--- src/rtl/aes_pkg.sv ---
// Shared AES types and GF(2^8) helpers for the column mixing datapath.
package aes_pkg;

    localparam logic [7:0] AES_POLY = 8'h1B;

    typedef logic [3:0][7:0]  aes_word_t;
    typedef logic [3:0][31:0] aes_state_t;

    typedef enum logic [1:0] {IDLE, BUSY, DONE} imc_state_e;

    // Multiply by x in GF(2^8), reduced modulo x^8+x^4+x^3+x+1.
    function automatic logic [7:0] gf_xtime(input logic [7:0] b);
        gf_xtime = {b[6:0], 1'b0} ^ (b[7] ? AES_POLY : 8'h00);
    endfunction

endpackage

--- src/rtl/inv_mix_word.sv ---
// Combinational InvMixColumns on one 32-bit column (byte r at bits [8r+7:8r]).
module inv_mix_word
    import aes_pkg::*;
(
    input  logic [31:0] in_word,
    output logic [31:0] out_word
);

    aes_word_t a;
    aes_word_t b;
    aes_word_t x2, x4, x8;
    aes_word_t m9, m11, m13, m14;

    assign a        = in_word;
    assign out_word = b;

    always_comb begin
        for (int r = 0; r < 4; r++) begin
            x2[r]  = gf_xtime(a[r]);
            x4[r]  = gf_xtime(x2[r]);
            x8[r]  = gf_xtime(x4[r]);
            m9[r]  = x8[r] ^ a[r];
            m11[r] = x8[r] ^ x2[r] ^ a[r];
            m13[r] = x8[r] ^ x4[r] ^ a[r];
            m14[r] = x8[r] ^ x4[r] ^ x2[r];
        end
        // Each output row is the 14/11/13/9 coefficient row rotated by r.
        for (int r = 0; r < 4; r++) begin
            b[r] = m14[r] ^ m11[(r + 1) % 4] ^ m13[(r + 2) % 4] ^ m9[(r + 3) % 4];
        end
    end

endmodule

--- src/rtl/inv_mix_columns_seq.sv ---
// Sequential InvMixColumns engine: LANES columns per cycle, valid/ready on both sides.
module inv_mix_columns_seq
    import aes_pkg::*;
#(
    parameter int LANES = 1
) (
    input  logic         clk,
    input  logic         rst,
    input  logic         in_valid,
    output logic         in_ready,
    input  logic [127:0] in_state,
    output logic         out_valid,
    input  logic         out_ready,
    output logic [127:0] out_state,
    output logic         busy
);

    localparam int ITERS = 4 / LANES;
    localparam int IDX_W = (ITERS > 1) ? $clog2(ITERS) : 1;

    if (LANES != 1 && LANES != 2 && LANES != 4) begin : g_bad_lanes
        $error("inv_mix_columns_seq: LANES must be 1, 2 or 4");
    end

    imc_state_e             state_q, state_d;
    aes_state_t             work_q, work_d;
    logic [IDX_W-1:0]       col_idx_q, col_idx_d;
    logic [LANES-1:0][31:0] lane_out;
    logic [1:0]             lane_col [LANES];

    for (genvar l = 0; l < LANES; l++) begin : g_lane
        assign lane_col[l] = 2'(int'(col_idx_q) * LANES + l);

        inv_mix_word u_word (
            .in_word  (work_q[lane_col[l]]),
            .out_word (lane_out[l])
        );
    end

    always_comb begin
        state_d   = state_q;
        work_d    = work_q;
        col_idx_d = col_idx_q;
        unique case (state_q)
            IDLE: begin
                if (in_valid) begin
                    work_d    = in_state;
                    col_idx_d = '0;
                    state_d   = BUSY;
                end
            end
            BUSY: begin
                for (int l = 0; l < LANES; l++) begin
                    work_d[lane_col[l]] = lane_out[l];
                end
                // Hold the index on the last group so it never wraps.
                if (col_idx_q == IDX_W'(ITERS - 1)) begin
                    state_d = DONE;
                end else begin
                    col_idx_d = col_idx_q + 1'b1;
                end
            end
            DONE: begin
                if (out_ready) begin
                    state_d = IDLE;
                end
            end
            default: state_d = IDLE;
        endcase
    end

    always_ff @(posedge clk or posedge rst) begin
        if (rst) begin
            state_q   <= IDLE;
            work_q    <= '0;
            col_idx_q <= '0;
        end else begin
            state_q   <= state_d;
            work_q    <= work_d;
            col_idx_q <= col_idx_d;
        end
    end

    assign in_ready  = (state_q == IDLE);
    assign out_valid = (state_q == DONE);
    assign busy      = (state_q != IDLE);
    assign out_state = work_q;

endmodule

--- config.mk ---
export PLATFORM = ihp-sg13g2
export DESIGN_NAME = inv_mix_columns_seq
export DESIGN_NICKNAME = d
export VERILOG_FILES = /design/src/rtl/aes_pkg.sv /design/src/rtl/inv_mix_word.sv /design/src/rtl/inv_mix_columns_seq.sv
export SDC_FILE = /design/constraint.sdc
export NUM_CORES = 1
export LEC_CHECK = 0
export ABC_AREA = 1
export BUFFER_PORTS_ARGS = -buffer_cell sg13g2_buf_2
export CAP_MARGIN = 20
export CORE_MARGIN = 22
export CORE_UTILIZATION = 51
export CTS_CLUSTER_DIAMETER = 100
export DETAILED_ROUTE_END_ITERATION = 6
export HOLD_SLACK_MARGIN = 0.12
export PLACE_DENSITY = 0.79
export SLEW_MARGIN = 5
export SYNTH_ARGS = -nofsm -noshare
export SYNTH_HDL_FRONTEND = slang
export SYNTH_HIERARCHICAL = 1
export SYNTH_SLANG_ARGS = --single-unit
--- constraint.sdc ---
create_clock -name clk -period 2.83 [get_ports clk]
set_clock_uncertainty 0.05 [all_clocks]
set_input_delay 0.283 -clock clk [delete_from_list [all_inputs] [get_ports clk]]
set_output_delay 0.283 -clock clk [all_outputs]
set_load 0.1 [all_outputs]
==> results of run 1 <==
[per-stage QoR]
stage	utilization [%]	hold WS, ps
floorplan	-	248
global placement	58.6	247
detailed placement	58.6	248
CTS	65.0	120
global route	65.9	121
finish	65.9	132
[cells in the mapped netlist (all sizes together)]
master  count  area [sq um]
nor3       65           597
inv        34           210
nor2b      64           581
nand2b      8          78.0
nand3      84           762
xor2       35           508
a21oi      66           604
nor2       73           548
xnor2     200          2900
a22oi      64           694
nand2     512          3730
o21ai       6          54.4
nand3b      1          12.7
dfrbpq    132          6470
buf       105          1330
[final timing paths]
kind | cells past startpoint | to | slack [ps]
setup reg to reg | 15 | out_state[35] | 110
hold reg to reg | 2 | out_state[29] | 260
max in group asynchronous | 5 | out_state[33] | 1640
hold / removal | 5 | out_state[30] | 130
setup / recovery | 15 | out_state[35] | 110
min in group asynchronous | 3 | out_state[66] | 440
[worst reg2reg max path: stages, from the launching register on]
cell,delay (ps)
dfrbpq_1,210
inv_1,50
nand2_1,50
inv_1,150
buf_4,170
a22oi_1,110
nand2_1,300
xnor2_1,340
xnor2_1,230
xnor2_1,150
xnor2_1,130
xnor2_1,260
nand3_1,180
nor2_1,100
nor2b_1,50
a21oi_1,70
[sequential cells by signal, indices dropped and copies added, names as in the netlist]
name,flops
out_state,128
col_idx_q,2
state_q,2
[layout make-up]
type                       instances  area [sq um]
timing repair buffer             511          4710
multi-input combinational       1178         11100
clock inverter                     4          21.8
sequential                       132          6470
clock buffer                      49          1500
fill                            1859         12500
inverter                          34           212
[cells by family after synthesis]
family | after synthesis | share of synthesized area (%)
xor gates and xnor gates | 235 | 17.9
AOI/OAI and AO/OA | 136 | 7.09
and+or+nand+nor | 807 | 33.1
DFF | 132 | 33.9
buffers and inverters | 139 | 8.07
[routing by layer]
metal,global-route usage [%],vias up,routed length [um]
Metal5,0,-,264
Metal3,23.0,757,28300
Metal2,33.2,5648,27700
Metal4,1.80,44,5980
Metal1,-,5654,-
[repair_timing]
action / 4_1_cts / 5_1_grt
setup endpoints to repair: 0 / 39
resized for setup: 0 / 9
setup buffers: 0 / 30
hold endpoints to repair: 50 / 3
hold buffers: 50 / 3
==> impl_metrics.csv, run 1 <==
group,metric,value,unit
outcome,status,"finished, violations left",
outcome,violations,"max-fanout violations",
floorplan,ios,263,
synthesis,synth.distinct_cells,25,
synthesis,ys_seq_elements,132,
sta,clock.fmax,368,MHz
cells_and_area,drive_gt1_share,18.3,%
clock_network,cts_tree,"built",
floorplan,initial_core_util,52.3,%
sta,slew_headroom,80.9,%
sta,min_period,2720,ps
placed_design,post-place-cells,1772,
cells_and_area,design_area,24000,sq um
sta,setup_viol,0,
run,max-cap-violations,0,
setup_path,path_cells,"inv_1, nand2_1, inv_1, buf_4, a22oi_1, nand2_1, xnor2_1, xnor2_1, xnor2_1, xnor2_1, xnor2_1, nand3_1, nor2_1, nor2b_1, a21oi_1",
cells_and_area,fin_cells,1908,
grt,grt_pass1_wl,88700,um
synthesis,avgSynthCellArea,13.2,sq um
cells_and_area,final_common_cell,"nand2_1",
placed_design,place.gp.congestion,0.621,
sta,fin_crit_sh,96.1,%
route,drtPass1Iterations,5,
route,wl,62200,um
setup_path,start_kind,"register",
clock_network,cts_buffers,49,
floorplan,n_tap_cell,0,
clock_network,clk_pin_slew,20,ps
cells_and_area,antenna_cells,0,
sta,finalWorstSetupSlack,111,ps
setup_path,worstSetupStartpoint,"col_idx_q[0]",
placed_design,dp_hpwl,49700,um
floorplan,core,36500,sq um
grt,grt_pass1_vias,11500,
route,drt.antenna.violating_nets,0,
synthesis,ys_warn_count,4,
route,wl_per_cell,32.6,um
sta,hold_violations,0,
setup_path,crit_path_frequent_cell,"xnor2_1",
route,drt_iter0_markers,966,
route,routed_via_density,6.34,
setup_path,path_max_fanout,8,
floorplan,die_y,237,um
sta,drv_fanout,1,
setup_path,crit_required,3020,ps
clock_network,ctsHtreeMaxLevel,5,
setup_path,max_stage_delay,340,ps
setup_path,worstSetupPathType,"register to register",
clock_network,clock-sinks,132,
clock_network,root_buffer,"buf_8",
setup_path,cp.arrival,2910,ps
hold_path,hold_path_class,"input port to register",
route,drc_errors,0,
placed_design,portBuffers,262,
grt,grt_use_total,14.2,%
grt,grt_start_max_net_pins,17,
cells_and_area,mostFrequentLayoutCells,"501 x nand2_1, 276 x buf_2, 200 x xnor2_1",
sta,fin_tns_setup,0,ps
placed_design,dpl_cell_area,21400,sq um
setup_path,crit_path_end_kind,"register",
synthesis,yosysSeqAreaShare,33.9,%
synthesis,synth.cell_area,19100,sq um
grt,grt-ovfl-total,0,
sta,worstMarginPinSlew,478,ps
synthesis,synthCells,1449,
hold_path,min_from,"in_state[30]",
grt,antenna_found_initial,0,
synthesis,synth_fp_nets,1581,
floorplan,die_area,56400,sq um
sta,grt_setup_unrepaired,"no",
placed_design,place_ws,128,ps
route,vias,12100,
floorplan,die_w,237,um
cells_and_area,nNetsFinal,2038,
setup_path,cpLargestDelayFamily,"XOR/XNOR gates",
clock_network,clockBufferDepth,3,
clock_network,clkLatencyLatePin,380,ps
floorplan,num_rows,50,
setup_path,rr_startpoint,"col_idx_q[0]",
cells_and_area,area_growth,25.8,%
sta,slew_violations,0,
setup_path,crit_slowest_cell,"xnor2_1",
setup_path,worst-path-buf-inv,3,
Power of run 1 is not shown: default switching activity piles up to over one toggle a cycle in this logic, so the estimate is an artifact.
==> run 2: changes to the inputs <==
- CORE_MARGIN: 22 -> 20
- MAX_ROUTING_LAYER: default -> Metal4
- SETUP_SLACK_MARGIN: default -> 0.02
==> run 2 against run 1 <==
The flow still finishes with violations (max-fanout violations). Non-clock buffer count rose by 19. Worst setup slack improved by 22 ps. Sequential share of layout area fell by 0.21 points. Routed wire length decreased by 0.26%. Highest routed layer is now Metal4. Count of clock-buffer cells in the layout unchanged. Cell area up 0.79%. Critical path depth increased by 4. Critical endpoint is now out_state[89]. Global-route usage grew 5.7 points. Final cell count rose by 1.0%. Die area decreased by 3.3%. Utilization increased by 0.52 points. Sequential cell count unchanged.
==> impl_metrics.csv, run 2 (synthesis gave the netlist of run 1 again) <==
group,metric,value,unit
clock_network,clockBufferDepth,3,
clock_network,clk_pin_slew,20,ps
floorplan,die_area,54500,sq um
sta,slew_headroom,74.4,%
placed_design,portBuffers,262,
cells_and_area,area_growth,26.8,%
floorplan,core,36500,sq um
route,wl_per_cell,32.2,um
placed_design,place.gp.congestion,0.780,
setup_path,crit_path_end_kind,"register",
grt,grt-ovfl-total,0,
grt,grt_start_max_net_pins,17,
setup_path,path_max_fanout,8,
route,drc_errors,0,
grt,grt_use_total,19.9,%
outcome,status,"finished, violations left",
cells_and_area,final_common_cell,"nand2_1",
cells_and_area,mostFrequentLayoutCells,"501 x nand2_1, 282 x buf_2, 200 x xnor2_1",
sta,min_period,2700,ps
grt,antenna_found_initial,0,
clock_network,ctsHtreeMaxLevel,5,
floorplan,die_y,233,um
sta,setup_viol,0,
hold_path,hold_path_class,"input port to register",
setup_path,worst-path-buf-inv,6,
setup_path,crit_slowest_cell,"xnor2_1",
clock_network,cts_tree,"built",
placed_design,place_ws,-74.3,ps
cells_and_area,fillers,1841,
grt,grt_pass1_vias,11700,
sta,hold_violations,0,
floorplan,die_w,233,um
cells_and_area,largest_register_ffs,128,
route,drt.antenna.violating_nets,0,
clock_network,clkLatencyLatePin,380,ps
setup_path,crit_required,3020,ps
sta,whs,130,ps
setup_path,start_kind,"register",
sta,worstMarginPinSlew,642,ps
route,drtPass1Iterations,4,
run,max-cap-violations,0,
cells_and_area,antenna_cells,0,
sta,finalWorstSetupSlack,133,ps
clock_network,root_buffer,"buf_8",
floorplan,num_rows,50,
outcome,violations,"max-fanout violations",
floorplan,n_tap_cell,0,
cells_and_area,drive_gt1_share,18.8,%
sta,slew_violations,0,
route,vias,12300,
floorplan,initial_core_util,52.3,%
sta,fin_crit_sh,95.3,%
clock_network,clock-sinks,132,
route,wl,62000,um
setup_path,path_cells,"inv_1, nand2_1, inv_2, buf_4, buf_1, a22oi_1, nand2_1, buf_2, inv_1, nand2_1, nand2_1, xnor2_1, xnor2_1, xnor2_1, xnor2_1, nand3_1, nor2_1, nor2b_1, a21oi_1",
setup_path,max_stage_delay,250,ps
setup_path,cpLargestDelayFamily,"simple AND/OR/NAND/NOR gates",
cells_and_area,nNetsFinal,2057,
sta,drv_fanout,1,
sta,clock.fmax,371,MHz
placed_design,dp_hpwl,49400,um
floorplan,ios,263,
route,routed_via_density,6.37,
setup_path,cp.arrival,2890,ps
grt,grt_pass1_wl,88700,um
setup_path,worstSetupPathType,"register to register",
route,drt_iter0_markers,1112,
clock_network,cts_buffers,49,
[run 2: changes by cell type in the layout (fill, tap and decap cells not counted)]
cell	previous run	this run
buf_1	180	192
buf_2	276	282
buf_4	1	3
buf_8	34	38
dlygate4sd3_1	53	48
inv_1	35	34
inv_2	1	2
nor2_1	68	67
nor2_2	5	6
[run 2: timing repair]
item                                    in CTS  in global routing
gates resized for setup                      2                 14
endpoints found under the hold margin       46                  2
setup buffers                                0                 46
endpoints found under the setup margin       2                 55
hold buffers                                46                  2
pin swaps                                    0                 22
[run 2: worst reg2reg max path: cells and delay by family, from the launching register on]
family	cells	stage delay [ps]
xor gates and xnor gates	4	700
AOI/OAI and AO/OA	2	180
buffers and inverters	6	700
DFF	1	210
and+or+nand+nor	7	720
[run 2: worst paths after layout]
kind                                 from             end  slack (ps)  depth (start not counted)
max                          col_idx_q[1]   out_state[89]         130                         19
min                          in_state[16]   out_state[16]         130                          5
max reg2reg                  col_idx_q[1]   out_state[89]         130                         19
min reg2reg                out_state[125]  out_state[125]         260                          2
max in group asynchronous             rst  out_state[126]        1700                          5
min in group asynchronous             rst   out_state[14]         440                          3
[run 2: area by class of cell]
class                      instances  area [sq um]  area share, %
clock buffer                      49          1500           6.21
timing repair buffer             530          4900           20.2
multi-input combinational       1178         11100           45.9
clock inverter                     4          21.8         0.0899
sequential                       132          6470           26.7
inverter                          34           214          0.884
[run 2: per-layer routing]
| layer | track usage, % | vias to the layer above | wire [um] | part of all wire (%) |
|---|---|---|---|---|
| Metal3 | 23.3 | 855 | 28100 | 45 |
| Metal4 | 1.07 | 0 | 6130 | 9.9 |
| Metal1 | - | 5699 | - | - |
| Metal2 | 34.4 | 5715 | 27800 | 45 |
| Metal5 | - | - | 0 | 0 |
[run 2: stage by stage]
step | cells | setup TNS (ps) | utilization, % | area (sq um)
2_1_floorplan | 1449 | 0 | - | 19100
3_3_place_gp | 1780 | 0 | 58.9 | 21500
3_5_place_dp | 1780 | -112 | 58.9 | 21500
4_1_cts | 1879 | 0 | 65.1 | 23800
5_1_grt | 1927 | -38.0 | 66.4 | 24200
6_report | 1927 | 0 | 66.4 | 24200
Power of run 2 is left out for the same reason.
==> run 3: changes to the inputs <==
- CORE_UTILIZATION: 51 -> 30
- PLACE_DENSITY: 0.79 -> default
==> run 3 against run 2 <==
The run still ends with max-fanout violations unresolved. Critical path depth down 2. Sequential cell count stayed put. Largest cell class unchanged. Maximum frequency is 2.1% higher. Worst hold slack improved by 9.6 ps.
==> impl_metrics.csv, run 3 (synthesis gave the netlist of run 1 again) <==
group,metric,value,unit
outcome,status,"finished, violations left",
outcome,violations,"max-fanout violations",
sta,fin_tns_setup,0,ps
setup_path,worstSetupPathType,"register to register",
setup_path,path_max_fanout,8,
route,drt.antenna.violating_nets,0,
route,vias,11800,
sta,hold_violations,0,
sta,drv_fanout,1,
route,routed_via_density,6.12,
floorplan,ios,263,
route,drc_errors,0,
setup_path,max_stage_delay,420,ps
setup_path,cpLargestDelayFamily,"XOR/XNOR gates",
floorplan,die_y,292,um
clock_network,clkLatencyLatePin,380,ps
setup_path,path_cells,"inv_1, nand2_1, inv_1, buf_1, a22oi_1, nand2_1, xnor2_1, xnor2_1, xnor2_1, nand3_1, nand2_1, nand2b_1, nand2_1, nand3_1, nor2_1, nor2b_1, a21oi_1",
route,dr_wl_metal3,30500,um
cells_and_area,design_area,24200,sq um
floorplan,die_area,85400,sq um
sta,clock.fmax,379,MHz
setup_path,crit_path_frequent_cell,"nand2_1",
cells_and_area,drive_gt1_share,18.2,%
cells_and_area,final_common_cell,"nand2_1",
setup_path,worst-path-buf-inv,3,
cells_and_area,area_growth,27.0,%
sta,setup_viol,0,
floorplan,initial_core_util,30.4,%
sta,worstMarginPinSlew,526,ps
route,wl_metal4,4250,um
clock_network,clockBufferDepth,3,
route,drt_iter0_markers,1053,
placed_design,place.gp.congestion,0.750,
cells_and_area,nNetsFinal,2055,
grt,grt_pass1_vias,11500,
sta,min_period,2640,ps
grt,antenna_found_initial,0,
hold_path,min_from,"in_state[97]",
setup_path,start_kind,"register",
floorplan,num_rows,66,
route,drtPass1Iterations,5,
run,max-cap-violations,0,
grt,grt_pass1_wl,92200,um
setup_path,cp.arrival,2840,ps
grt,grt-ovfl-total,0,
grt,grt_use_total,13.4,%
route,wl_per_cell,33.7,um
placed_design,place_ws,155,ps
sta,grt_setup_unrepaired,"no",
route,drt-metal2-wl,30200,um
placed_design,dp_hpwl,53100,um
placed_design,dpl_cell_area,21500,sq um
setup_path,crit_required,3020,ps
clock_network,cts_buffers,49,
hold_path,hold_path_class,"input port to register",
cells_and_area,largest_register_ffs,128,
sta,fin_crit_sh,93.3,%
clock_network,cts_tree,"built",
clock_network,ctsHtreeMaxLevel,5,
setup_path,crit_slowest_cell,"xnor2_1",
sta,slew_headroom,79.0,%
setup_path,crit_path_end_kind,"register",
placed_design,portBuffers,262,
cells_and_area,antenna_cells,0,
floorplan,n_tap_cell,0,
clock_network,clk_pin_slew,30,ps
sta,finalWorstSetupSlack,189,ps
floorplan,core,62900,sq um
setup_path,worstSetupStartpoint,"col_idx_q[0]",
grt,grt_start_max_net_pins,17,
sta,slew_violations,0,
route,wl,64900,um
clock_network,clock-sinks,132,
floorplan,die_w,292,um
setup_path,rr_startpoint,"col_idx_q[0]",
cells_and_area,mostFrequentLayoutCells,"505 x nand2_1, 280 x buf_2, 200 x xnor2_1",
sta,whs,140,ps
clock_network,root_buffer,"buf_8",
## run 3: changes by cell type in the layout (fill, tap and decap cells not counted), sizes merged
cell         delta
dlygate4sd3    +14
buf            -16
## run 3: routing by layer
layer	up-vias	part of all wire [%]	GRT usage [%]
Metal5	-	0	-
Metal1	5691	-	-
Metal4	0	6.5	0.485
Metal3	560	47	16.3
Metal2	5537	46	22.7
## run 3: repair_timing
action / in CTS / in global routing
endpoints found under the hold margin: 58 / 4
endpoints found under the setup margin: 0 / 36
hold buffers: 58 / 4
gates resized for setup: 0 / 3
setup buffers: 0 / 30
## run 3: final timing paths
| check | end | cells after the start | slack (ps) |
|---|---|---|---|
| min | out_state[97] | 5 | 140 |
| max | out_state[43] | 17 | 190 |
| min in group asynchronous | out_state[48] | 2 | 300 |
| min reg2reg | out_state[9] | 2 | 270 |
| max reg2reg | out_state[43] | 17 | 190 |
| max in group asynchronous | out_state[65] | 5 | 1630 |
## run 3: per-stage QoR
stage                     utilization, %  std cells
after global placement              34.2       1780
after floorplan                        -       1449
after detailed placement            34.2       1780
after global routing                38.6       1925
after CTS                           38.1       1891
final                               38.6       1925
## run 3: worst min-delay path, stage by stage
cell and delay, ps:
buf_2 60, nand2_1 50, nand2_1 60, nand2_1 40
nand2_1 40
## run 3: final cells by class
| cell class | instances | area (sq um) |
|---|---|---|
| Inverter | 34 | 210 |
| Timing Repair Buffer | 528 | 4960 |
| Clock buffer | 49 | 1500 |
| Fill cell | 4008 | 38600 |
| Multi-Input combinational cell | 1178 | 11100 |
| Sequential cell | 132 | 6470 |
| Clock inverter | 4 | 21.8 |
Power of run 3 is left out for the same reason.
